## src/rtl/id_ex_stage.sv

```systemverilog
// id_ex_stage: single-entry ID/EX pipeline register with operand bypass and load-use stall (bypass/refresh enabled by ID_EX_FWD_EN)
module id_ex_stage (
  input  logic        clk,
  input  logic        rst_n,
  input  logic        in_valid,
  output logic        in_ready,
  input  logic [31:0] in_pc,
  input  logic [31:0] in_imm,
  input  logic [4:0]  in_rs1,
  input  logic [4:0]  in_rs2,
  input  logic [4:0]  in_rd,
  input  logic [31:0] in_rd1,
  input  logic [31:0] in_rd2,
  input  logic [15:0] in_ctrl,
  input  logic        in_we,
  input  logic        in_is_load,
  input  logic        exm_we,
  input  logic [4:0]  exm_rd,
  input  logic [31:0] exm_data,
  input  logic        wb_we,
  input  logic [4:0]  wb_rd,
  input  logic [31:0] wb_data,
  input  logic        flush,
  output logic        out_valid,
  input  logic        out_ready,
  output logic [31:0] out_pc,
  output logic [31:0] out_imm,
  output logic [15:0] out_ctrl,
  output logic [4:0]  out_rd,
  output logic        out_we,
  output logic        out_is_load,
  output logic [4:0]  out_rs1,
  output logic [4:0]  out_rs2,
  output logic [31:0] out_a,
  output logic [31:0] out_b
);
  logic        valid_q, valid_d;
  logic [31:0] pc_q, pc_d, imm_q, imm_d, a_q, a_d, b_q, b_d;
  logic [15:0] ctrl_q, ctrl_d;
  logic [4:0]  rs1_q, rs1_d, rs2_q, rs2_d, rd_q, rd_d;
  logic        we_q, we_d, load_q, load_d;
  logic        hazard, in_fire, out_fire, ref_a, ref_b;

  assign out_fire = valid_q & out_ready;
  assign in_ready = (~valid_q | out_ready) & ~hazard;
  assign in_fire  = in_valid & in_ready;

`ifdef ID_EX_FWD_EN
  logic exm_a, exm_b, wb_a, wb_b;
  assign hazard = in_valid & valid_q & load_q & we_q & (rd_q != 5'd0) & ((in_rs1 == rd_q) | (in_rs2 == rd_q));
  assign exm_a  = exm_we & (exm_rd != 5'd0) & (exm_rd == rs1_q);
  assign exm_b  = exm_we & (exm_rd != 5'd0) & (exm_rd == rs2_q);
  assign wb_a   = wb_we & (wb_rd != 5'd0) & (wb_rd == rs1_q);
  assign wb_b   = wb_we & (wb_rd != 5'd0) & (wb_rd == rs2_q);
  assign out_a  = exm_a ? exm_data : wb_a ? wb_data : a_q;
  assign out_b  = exm_b ? exm_data : wb_b ? wb_data : b_q;
  // a stalled entry picks up late write-backs so they are not lost when wb moves on
  assign ref_a  = valid_q & ~out_fire & ~flush & wb_a;
  assign ref_b  = valid_q & ~out_fire & ~flush & wb_b;
`else
  logic haz1, haz2, unused_fwd;
  assign haz1   = (in_rs1 != 5'd0) & ((valid_q & we_q & (in_rs1 == rd_q)) | (exm_we & (in_rs1 == exm_rd)));
  assign haz2   = (in_rs2 != 5'd0) & ((valid_q & we_q & (in_rs2 == rd_q)) | (exm_we & (in_rs2 == exm_rd)));
  assign hazard = in_valid & (haz1 | haz2);
  assign out_a  = a_q;
  assign out_b  = b_q;
  assign ref_a  = 1'b0;
  assign ref_b  = 1'b0;
  assign unused_fwd = ^{exm_data, wb_we, wb_rd};
`endif

  assign out_valid   = valid_q;
  assign out_pc      = pc_q;
  assign out_imm     = imm_q;
  assign out_ctrl    = ctrl_q;
  assign out_rd      = rd_q;
  assign out_we      = we_q;
  assign out_is_load = load_q;
  assign out_rs1     = rs1_q;
  assign out_rs2     = rs2_q;

  // next-state: flush beats capture, capture beats drain, otherwise hold
  always_comb begin
    valid_d = flush ? 1'b0 : in_fire ? 1'b1 : out_fire ? 1'b0 : valid_q;
    pc_d    = in_fire ? in_pc : pc_q;
    imm_d   = in_fire ? in_imm : imm_q;
    ctrl_d  = in_fire ? in_ctrl : ctrl_q;
    rs1_d   = in_fire ? in_rs1 : rs1_q;
    rs2_d   = in_fire ? in_rs2 : rs2_q;
    rd_d    = in_fire ? in_rd : rd_q;
    we_d    = in_fire ? in_we : we_q;
    load_d  = in_fire ? in_is_load : load_q;
    a_d     = in_fire ? in_rd1 : ref_a ? wb_data : a_q;
    b_d     = in_fire ? in_rd2 : ref_b ? wb_data : b_q;
  end

  // state register with synchronous active-low reset
  always_ff @(posedge clk) begin
    if (!rst_n) begin
      valid_q <= 1'b0;
      pc_q    <= '0;
      imm_q   <= '0;
      ctrl_q  <= '0;
      rs1_q   <= '0;
      rs2_q   <= '0;
      rd_q    <= '0;
      we_q    <= 1'b0;
      load_q  <= 1'b0;
      a_q     <= '0;
      b_q     <= '0;
    end else begin
      valid_q <= valid_d;
      pc_q    <= pc_d;
      imm_q   <= imm_d;
      ctrl_q  <= ctrl_d;
      rs1_q   <= rs1_d;
      rs2_q   <= rs2_d;
      rd_q    <= rd_d;
      we_q    <= we_d;
      load_q  <= load_d;
      a_q     <= a_d;
      b_q     <= b_d;
    end
  end
endmodule

```

## config.mk

```make
export PLATFORM = asap7
export DESIGN_NAME = id_ex_stage
export DESIGN_NICKNAME = d
export VERILOG_FILES = /design/src/rtl/id_ex_stage.sv
export SDC_FILE = /design/constraint.sdc
export NUM_CORES = 1
export LEC_CHECK = 0
export BUFFER_PORTS_ARGS = -buffer_cell BUFx2_ASAP7_75t_R
export CORE_MARGIN = 1.5
export CORE_UTILIZATION = 51
export CORNER = WC
export DETAILED_ROUTE_END_ITERATION = 10
export GPL_TIMING_DRIVEN = 0
export PLACE_DENSITY_LB_ADDON = 0.3
export SLEW_MARGIN = 20
export SYNTH_ARGS = -nofsm -noshare
export SYNTH_HDL_FRONTEND = slang
export SYNTH_SLANG_ARGS = --single-unit
export TNS_END_PERCENT = 20
```

## constraint.sdc

```tcl
# times in ps, capacitances in fF
create_clock -name clk -period 600 [get_ports clk]
set_clock_uncertainty 20 [all_clocks]
set_input_delay 60 -clock clk [delete_from_list [all_inputs] [get_ports clk]]
set_output_delay 60 -clock clk [all_outputs]
set_load 2 [all_outputs]
```

==> run summary, run 1 <==
The flow ran to the end, and the final reports show no timing, DRC or antenna violations. The via density per instance was 6.709; the number of H-tree levels was 4. For the total global-route track usage, the log shows 0.1017.

After the first detailed-routing iteration, the DRC count stood at 157. Data on the critical path arrives at its endpoint at 487 ps. The tools report the required time of the worst setup path as 520 ps. After detailed routing, the total wire length is 3216 um. The logs give 0 for the final-report max-slew violation count and 4823 um for the wire length of the first global-routing pass. The run gives 375.0 um^2 as the die footprint. The number of routed nets with antenna violations came out at 0. The number of endpoints with negative hold slack in the final report came out at 0. The routed design could run at a clock period as short as 567.3 ps. The proportion of synthesized flip-flops having asynchronous set or reset came out at 0. For the number of global-route vias before repair, the log shows 9345. The tools report the DRC violation count after routing as 0. The tree is rooted in a BUFx4. For the worst supply voltage drop on vdd, the log shows 2.255 mV. The number of antenna diodes in the final layout is 0. The sequential element share of the synthesized area is 0.3459, and the number of input and output port buffers inserted is 333. Final hold analysis gives a worst-case slack of 4.371 ps. OpenSTA, run right after detailed placement, puts the worst setup slack at 12.55 ps. Dividing the detail-routed wire length by the instance count gives 2.249 um. Summed over all instances, the cell type with the most area after synthesis is DFFHQNx1. The logs give 0.5170 for the initial core utilization and 9594 for the total vias in the final route. At the later pin of the worst-skew pair, clock insertion delay measures 123 ps.

The fraction of final layout cells with drive strength greater than 1 is 0.7351, and the number of buffers created by CTS is 17. The run gives 23 as the post-synthesis cell type count. The tools report the count of boundary I/O pins as 405. For the number of synthesis warnings, the log shows 1. The critical path in this run is classified as flop to primary output. The area share of the largest cell type after synthesis is 0.3459, and the number of core rows is 60. The floorplan step set the die width to 19.37 um. The pin count of the biggest net entering global routing came out at 19. For the final worst-path setup slack, the log shows 32.73 ps. The run gives 2052 nW as the leakage dissipation. The part of the cycle the worst path needs is 0.9454, and the synthesized netlist net count is 1183. The number of buffers between clock root and the deepest sink came out at 2.

For the final routed database, the setup TNS stands at 0 ps. The normalized max-slew margin is 0.7208, and the power density over the cells is 3989 nW/um^2. Remaining global-route overflow: 0.

The flip-flop and latch count after synthesis came out at 162. The class of the worst hold path was primary input to flop. The final setup violation count was 0. TritonCTS built the clock tree. For the pin with the worst max-slew slack, the measured transition is 89.34 ps. The synthesis-to-finish area growth is 24.57%, and the number of nets in the final layout is 1542.

The total half-perimeter wirelength after legalization and detailed placement is 2571 um. A synthesized cell averages 0.1451 um^2. Of all nets on the critical path, the largest fanout is 3.

Setup repair after global routing left no endpoint under its margin. The run gives 162 as the clock sink count. STA classifies the critical path endpoint as a primary output. In this run the cell area of the synthesized design comes to 136.6 um^2. The placer's final routability congestion estimate came out at 0.5486. The clock transition at the registers of the reported paths works out to 24 ps. The number of iterations in the first detailed-routing pass was 4; the max-capacitance violation count was 0. Synthesis handed over a netlist of 941 instances. Based on the critical path, the design can be clocked at up to 1763 MHz. By area the synthesized netlist is led by DFFHQNx1 (35%), AO211x2 (27%), OA211x2 (14%), BUFx2 (7.5%), BUFx3 (6.2%). The total core area came out at 264.2 um^2.

STA classifies the critical path startpoint as a flop. Dominant register cell in the synthesized netlist: DFFHQNx1. The y dimension of the die works out to 19.37 um.
-- worst paths after layout --
check | start | endpoint | slack (ps) | cells after the start
hold reg to reg | out_pc[4] | out_pc[4] | 105 | 3
hold / removal | in_pc[4] | out_pc[4] | 4 | 5
setup / recovery | out_rd[1] | in_ready | 33 | 7
setup reg to reg | out_rd[2] | out_imm[5] | 36 | 10
-- synth_stat cells (3+ instances only) --
cell type	n
BUFx4f	8
BUFx2	141
BUFx6f	4
DFFHQNx1	162
AND4x1	4
AO211x2	160
XNOR2x2	10
AO21x1	3
INVx1	164
OA211x2	161
XOR2x2	10
BUFx3	97
-- report_power, final --
group / switching (W) / internal, W / total [W]
clock: 0.000100 / 0.000118 / 0.000218
combinational: 0.0000747 / 0.000101 / 0.000177
sequential: 0.00000610 / 0.000278 / 0.000284
-- kinds of logic (layout without fill, tap and decap cells) --
family | after synthesis | in the layout | share of synthesized area
buffers and inverters | 414 | 783 | 0.2010
flip-flops | 162 | 162 | 0.3459
AND/OR/NAND/NOR | 14 | 14 | 0.009821
XOR/XNOR | 20 | 20 | 0.02348
AO/OA/AOI/OAI | 331 | 331 | 0.4198
-- registers in the layout (all words and copies together), names as in the netlist --
signal       cells
out_rs2          5
out_a           32
out_rd           5
out_we           1
out_ctrl        16
out_pc          32
out_rs1          5
out_is_load      1
out_imm         32
out_valid        1
out_b           32
-- per-stage QoR --
step | cells | util | instance area [um^2] | total power [W]
floorplan | 941 | - | 136.6 | 0.0004147
global placement | 1394 | 0.6221 | 164.4 | 0.0004674
detailed placement | 1394 | 0.6221 | 164.4 | 0.0004692
CTS | 1428 | 0.6434 | 170.0 | 0.0006832
global route | 1430 | 0.6440 | 170.1 | 0.0006997
finish | 1430 | 0.6440 | 170.1 | 0.0006787
-- routing by layer --
layer / up-vias / GRT usage / wire length [um]
M5: 0 / 0.04324 / 238
M1: 3810 / - / -
M4: 182 / 0.06100 / 471
M6: 0 / 0 / 0
M7: - / 0 / 0
M2: 4977 / 0.2094 / 1123
M3: 625 / 0.1894 / 1383
-- cells in the final DEF (no fill, tap or decap), types with 8 or more instances in the layout --
| cell | count |
|---|---|
| DFFHQNx1 | 162 |
| XOR2x2 | 10 |
| OA211x2 | 161 |
| BUFx10 | 17 |
| AO211x2 | 160 |
| BUFx2 | 477 |
| XNOR2x2 | 10 |
| BUFx4f | 8 |
| BUFx3 | 99 |
| INVx1 | 164 |
-- what timing repair did --
action / 4_1_cts / 5_1_grt
hold buffers: 2 / 0
pin swaps: 0 / 0
endpoints found under the hold margin: 2 / 0
gates resized for setup: 4 / 0
setup buffers: 4 / 2
endpoints found under the setup margin: 1 / 17
cloned: 0 / 0
-- worst max-delay path, cell delays in order (launching register included) --
cell	delay (ps)
DFFHQNx1	95
XOR2x2	58
AND4x1	40
AO32x1	55
BUFx6f	34
AO21x1	28
AOI21x1	15
BUFx2	38
-- final cells by class --
cell class	instances	area (um^2)
Fill cell	1310	94.04
Multi-Input combinational cell	365	61.89
Sequential cell	162	47.24
Timing Repair Buffer	341	24.93
Buffer	249	20.28
Inverter	164	7.173
Clock buffer	19	4.010
Tap cell	120	3.499
Clock inverter	10	1.123
(Power assumes the default switching activity.)
==> run 2, diff against run 1 <==
--- a/config.mk
+++ b/config.mk
@@ -5,13 +5,15 @@
 export SDC_FILE = /design/constraint.sdc
 export NUM_CORES = 1
 export LEC_CHECK = 0
-export BUFFER_PORTS_ARGS = -buffer_cell BUFx2_ASAP7_75t_R
 export CORE_MARGIN = 1.5
-export CORE_UTILIZATION = 51
+export CORE_UTILIZATION = 64
 export CORNER = WC
 export DETAILED_ROUTE_END_ITERATION = 10
+export DONT_BUFFER_PORTS = 1
 export GPL_TIMING_DRIVEN = 0
 export PLACE_DENSITY_LB_ADDON = 0.3
+export SKIP_CTS_REPAIR_TIMING = 1
+export SKIP_LAST_GASP = 1
 export SLEW_MARGIN = 20
 export SYNTH_ARGS = -nofsm -noshare
 export SYNTH_HDL_FRONTEND = slang
==> run summary, run 2 (same netlist as run 1, synthesis figures left out) <==
The flow ran to the end, and the final reports show no timing, DRC or antenna violations. The number of core rows came out at 53 (-12%). The element type at the critical path start is a flop. The number of endpoints with negative hold slack in the final report was 0 (unchanged); the initial core utilization was 0.6546 (+0.1376).

Compared with the post-synthesis result, the final layout area differs by 16.66%. The number of global-route vias before repair is 7611 (-19%), and the hold slack is 13.23 ps (+8.857 ps). Final worst-path setup slack: 21.35 ps (-11.38 ps). The critical setup path kind is flop to flop.

For the final cell utilization of the core, the log shows 0.7637 (+0.1197). Final-report max-slew violation count: 0 (unchanged). The most used cell along the critical path is BUFx3. The time the worst path needs with I/O delays and setup was 578.7 ps (+11.38 ps); the required time of the worst setup path was 695 ps (+175 ps). The die span in x is 17.61 um (-9.1%).

For the clock sink count, the log shows 162 (unchanged). The final setup violation count was 0 (unchanged); the number of input and output port buffers inserted was 0 (-100%). The per-cell routed wire length came out at 2.542 um (+13%). The max-capacitance violation count came out at 0 (unchanged). The starting DRC count in detailed routing was 153 (-2.5%); the power density over the cells was 4370 nW/um^2 (+9.6%). The tools report the data arrival time of the critical path as 674 ps (+187 ps). The via density per instance is 7.431 (+11%), and the largest stage delay on the critical path is 95 ps (about the same).

The fraction of final layout cells with drive strength greater than 1 is 0.6967 (-0.03844). The DRC violation count after routing was 0 (unchanged). The tools report the remaining global-route overflow as 0 (unchanged). The normalized max-slew margin is 0.6868 (-0.03403), and the total vias in the final route is 9289 (-3.2%). The run gives 405 (unchanged) as the count of boundary I/O pins. The total length of routed wires is 3178 um (-1.2%).

Final-layout fill cell count: 814 (-38%). The number of routed nets with antenna violations came out at 0 (unchanged). Die footprint: 310.0 um^2 (-17%). The maximum net fanout on the critical path was 10 (+7); the post-placement worst setup slack was 54.66 ps (+42.11 ps). The part of the cycle the worst path needs came out at 0.9644 (+0.01897). The most common library cell in the layout ignoring fill and taps was BUFx2. Number of inserted diodes: 0 (unchanged). The number of buffers created by CTS was 17 (unchanged); the total half-perimeter wirelength after legalization and detailed placement was 2343 um (-8.9%).

The slowest stage of the critical path belongs to the cell DFFHQNx1. The total core area was 208.6 um^2 (-21%). Setup repair after global routing left no endpoint under its margin. The pin count of the biggest net entering global routing was 17 (-2); the setup TNS after final layout was 0 ps (unchanged). The run gives 1728 MHz (-2.0%) as the achievable frequency. The signal on the critical path passes through BUFx2 -> XOR2x2 -> AND4x1 -> AO221x1 -> BUFx3 -> AOI21x1 -> BUFx6f -> BUFx4f -> OA211x2 -> BUFx3. The number of buffers between clock root and the deepest sink was 2 (unchanged); the number of nets in the final layout was 1375 (-11%). Clock transition at the registers of the reported paths: 26 ps (+2 ps).

The class of the worst hold path was primary input to flop. Placer's final routability congestion estimate: 0.5692 (+3.8%). The y dimension of the die is 17.61 um (-9.1%), and the wire length of the first global-routing pass is 4221 um (-12%).

The actual transition at the worst max-transition pin is 100.2 ps (+10.89 ps). For the leakage dissipation, the log shows 1847 nW (-10%). The cell sitting at the root of the clock tree is a BUFx4. TritonCTS built the clock tree. The library cells used most frequently in the layout, excluding fill and tap cells, are BUFx2 (312), INVx1 (164), DFFHQNx1 (162).

The logs give 4 (unchanged) for the number of iterations in the first detailed-routing pass and 0.1096 (+0.007912) for the total global-route track usage. STA classifies the critical path endpoint as a flop. The number of H-tree levels came out at 4 (unchanged). The clock latency of the later-clocked register in the worst-skew pair came out at 123 ps (about the same).

The tools report the worst supply voltage drop on vdd as 1.893 mV (-16%).
==> run 2: changes by cell type in the layout (fill, tap and decap cells not counted), sizes merged <==
cell     before  now
BUF         609  445
INV         173  168
CKINVDC       1    4
==> run 2: per-stage QoR <==
step | power (W) | area [um^2] | cells
global route | 0.0007123 | 159.3 | 1250
global placement | 0.0004272 | 139.7 | 1047
CTS | 0.0006798 | 146.6 | 1077
floorplan | 0.0004147 | 136.6 | 941
detailed placement | 0.0004290 | 139.7 | 1047
finish | 0.0006963 | 159.3 | 1250
==> run 2: worst max-delay path, delay by kind of cell (launching register included) <==
kind | cells | cell delay [ps]
AO/OA/AOI/OAI | 3 | 143
flip-flops | 1 | 95
buffers and inverters | 5 | 212
XOR/XNOR | 1 | 47
AND/OR/NAND/NOR | 1 | 48
==> run 2: path summary, 6_finish.rpt <==
| kind | start | cells after the start | slack (ps) | endpoint |
|---|---|---|---|---|
| hold reg to reg | out_pc[4] | 3 | 125 | out_pc[4] |
| setup / recovery | out_rd[2] | 10 | 21 | out_pc[2] |
| hold / removal | out_ready | 4 | 13 | out_valid |
| setup reg to reg | out_rd[2] | 10 | 21 | out_pc[2] |
==> run 2: cell type report <==
class                      count  area, um^2  share of cell area
clock inverter                 8       1.677             0.01052
tap                          106       3.091             0.01940
timing repair buffer         173       12.61             0.07915
inverter                     164       7.173             0.04502
buffer                       250       20.43              0.1282
multi-input combinational    365       61.89              0.3884
sequential                   162       47.24              0.2965
clock buffer                  22       5.234             0.03285
==> run 2: per-layer routing <==
layer	global-route usage	part of all wire	routed length, um
M7	0	0	0
M6	0	0	0
M5	0.06424	0.076	240
M4	0.08459	0.17	546
M3	0.1877	0.44	1392
M2	0.2118	0.31	999
==> run 2: where the power goes <==
part / internal, W / switching [W]
Combinational: 0.0000837 / 0.0000703
Clock: 0.000154 / 0.000103
Sequential: 0.000278 / 0.00000633
==> run 3, diff against run 2 <==
--- a/config.mk
+++ b/config.mk
@@ -11,6 +11,7 @@
 export DETAILED_ROUTE_END_ITERATION = 10
 export DONT_BUFFER_PORTS = 1
 export GPL_TIMING_DRIVEN = 0
+export HOLD_SLACK_MARGIN = 15.0
 export PLACE_DENSITY_LB_ADDON = 0.3
 export SKIP_CTS_REPAIR_TIMING = 1
 export SKIP_LAST_GASP = 1
@@ -18,4 +19,4 @@
 export SYNTH_ARGS = -nofsm -noshare
 export SYNTH_HDL_FRONTEND = slang
 export SYNTH_SLANG_ARGS = --single-unit
-export TNS_END_PERCENT = 20
+export TNS_END_PERCENT = 50
==> run summary, run 3 (same netlist as run 1, synthesis figures left out) <==
The final worst-path setup slack came out at 21.88 ps (+0.5308 ps). The worst register-to-register path begins at out_rd[2]. The number of nets in the final layout was 1420 (+3.3%).

The number of core rows is 53 (unchanged). The fraction of final layout cells with drive strength greater than 1 is 0.7082 (+0.01148), and the leakage dissipation is 1892 nW (+2.4%). The final setup violation count came out at 0 (unchanged). The run gives 7611 (unchanged) as the number of global-route vias before repair. The library cells used most frequently in the layout, excluding fill and tap cells, are BUFx2 (357), INVx1 (164), DFFHQNx1 (162). Internal reg-to-reg setup slack: 22 ps (about the same).

Part of the cycle the worst path needs: 0.9635 (about the same). The placed instance count is 1047 (unchanged), and the placer's final routability congestion estimate is 0.5692 (unchanged). Setup repair after global routing left no endpoint under its margin. The run gives 0.228 (+0.005) as the fraction of power consumed by combinational cells. The tools report the total length of routed wires as 3298 um (+3.8%).

The run gives 1015 um (+1.6%) as the routed length on M2. The tools report the M3 routed wirelength as 1490 um (+7.0%). The switching power is 0.0001813 W (+0.98%).

The y dimension of the die was 17.61 um (unchanged). For the DRC violation count after routing, the log shows 0 (unchanged). Power density over the cells: 4312 nW/um^2 (-1.3%). In this run the most critical hold path is launched from in_rd1[14]. The actual transition at the worst max-transition pin was 102.8 ps (+2.530 ps); the remaining global-route overflow was 0 (unchanged).

Total global-route track usage: 0.1096 (unchanged). The worst setup path is of the flop to flop kind. The number of input and output port buffers inserted was 0 (unchanged). The synthesis-to-finish area growth works out to 19.07%. The clock sink count was 162 (unchanged); the count of boundary I/O pins was 405 (unchanged).

The max-capacitance violation count is 0 (unchanged). The element type at the critical path start was a flop. The number of inserted diodes is 0 (unchanged), and the die footprint is 310.0 um^2 (unchanged).

The post-placement worst setup slack is 54.66 ps (unchanged). The total vias in the final route was 9480 (+2.1%). STA classifies the critical path endpoint as a flop. The time the worst path needs with I/O delays and setup works out to 578.1 ps (-0.5308 ps). The final-report max-slew violation count is 0 (unchanged), and the achievable frequency is 1730 MHz (about the same). The die span in x was 17.61 um (unchanged); the data arrival time of the critical path was 674 ps (about the same). Leaving out fill and tap cells, the most frequent cell in the layout is BUFx2. The number of buffers between clock root and the deepest sink is 2 (unchanged), and the maximum net fanout on the critical path is 10 (unchanged).

The required time of the worst setup path is 696 ps (about the same), and the number of routed nets with antenna violations is 0 (unchanged). The number of iterations in the first detailed-routing pass was 5 (+1); the routed length on M4 was 548 um (+0.37%). Number of buffers created by CTS: 17 (unchanged). The switching share of total power is 0.2585 (+0.0007027). The run gives 208.6 um^2 (unchanged) as the total core area. The final cell utilization of the core is 0.7795 (+0.01572). The clock transition at the registers of the reported paths was 29 ps (+3 ps); the starting DRC count in detailed routing was 199 (+30%). The tools report the post-route non-filler standard cell count as 1295 (+3.6%). TritonCTS built the clock tree. The run gives 4 (unchanged) as the number of H-tree levels.

The logs give 0 ps (unchanged) for the setup TNS after final layout and 1.892 mV (about the same) for the worst supply voltage drop on vdd. The tools report the number of endpoints with negative hold slack in the final report as 0 (unchanged). The tools report the sequential cell fraction of total power as 0.406 (-0.002).

The min-delay analysis places its worst path in the category primary input to flop. The library cell used as clock root buffer was BUFx4. The run gives 4221 um (unchanged) as the wire length of the first global-routing pass. The per-cell routed wire length was 2.547 um (+0.17%). The logs give 0.366 (-0.003) for the proportion of power drawn by the clock network and 123 ps (about the same) for the clock latency of the later-clocked register in the worst-skew pair. The flow ran to the end, and the final reports show no timing, DRC or antenna violations. The tools report the total internal power as 0.0005181 W (+0.60%). The normalized max-slew margin was 0.6789 (-0.007907); the total power of the final layout was 0.0007012 W (+0.70%). The total half-perimeter wirelength after legalization and detailed placement is 2343 um (unchanged). The via density per instance was 7.320 (-1.5%); the initial core utilization was 0.6546 (unchanged). For the pin count of the biggest net entering global routing, the log shows 17 (unchanged).

The worst setup path startpoint is out_rd[2].
run 3: cell types whose count changed in the layout (fill, tap and decap cells not counted):
cell and delta:
BUFx2 +45
run 3: layout make-up:
| cell class | instances | area, um^2 |
|---|---|---|
| plain buffers | 250 | 20.43 |
| clock inverters | 8 | 1.677 |
| flip-flops and latches | 162 | 47.24 |
| repair buffers | 218 | 15.89 |
| well taps | 106 | 3.091 |
| multi-input cells | 365 | 61.89 |
| fillers | 788 | 46.01 |
| inverters | 164 | 7.173 |
| clock buffers | 22 | 5.234 |
run 3: metal layers:
layer,track usage,share of wire,up-vias
M2,0.2118,0.31,4929
M7,0,0,-
M4,0.08459,0.17,208
M5,0.06424,0.074,2
M6,0,0,0
M1,-,-,3567
M3,0.1877,0.45,774
run 3: stage by stage:
| step | cell area, um^2 | hold WS (ps) |
|---|---|---|
| 6_report | 162.6 | 19.07 |
| 5_1_grt | 162.6 | 13.98 |
| 4_1_cts | 146.6 | -51.37 |
| 3_5_place_dp | 139.7 | 81.75 |
| 3_3_place_gp | 139.7 | 78.58 |
| 2_1_floorplan | 136.6 | 77.29 |
run 3: worst max-delay path, cell delays in order, from the launching register on:
cell and delay, ps:
DFFHQNx1 94, BUFx2 42, XOR2x2 47, AND4x1 48, AO221x1 44, BUFx3 45, AOI21x1 47, BUFx6f 54
BUFx4f 43, OA211x2 53, BUFx3 29
run 3: path summary, 6_finish.rpt:
| path | endpoint | cells past startpoint |
|---|---|---|
| hold reg to reg | out_pc[4] | 3 |
| setup reg to reg | out_pc[2] | 10 |
| setup / recovery | out_pc[2] | 10 |
| hold / removal | out_a[14] | 4 |
run 3: power by group through the flow:
stage | Sequential [W] | Clock [W] | Combinational (W)
3_3_place_gp | 0.000292 | 0 | 0.000135
2_1_floorplan | 0.000292 | 0 | 0.000123
5_1_grt | 0.000285 | 0.000265 | 0.000167
3_5_place_dp | 0.000292 | 0 | 0.000137
4_1_cts | 0.000285 | 0.000258 | 0.000137
6_report | 0.000284 | 0.000257 | 0.000160
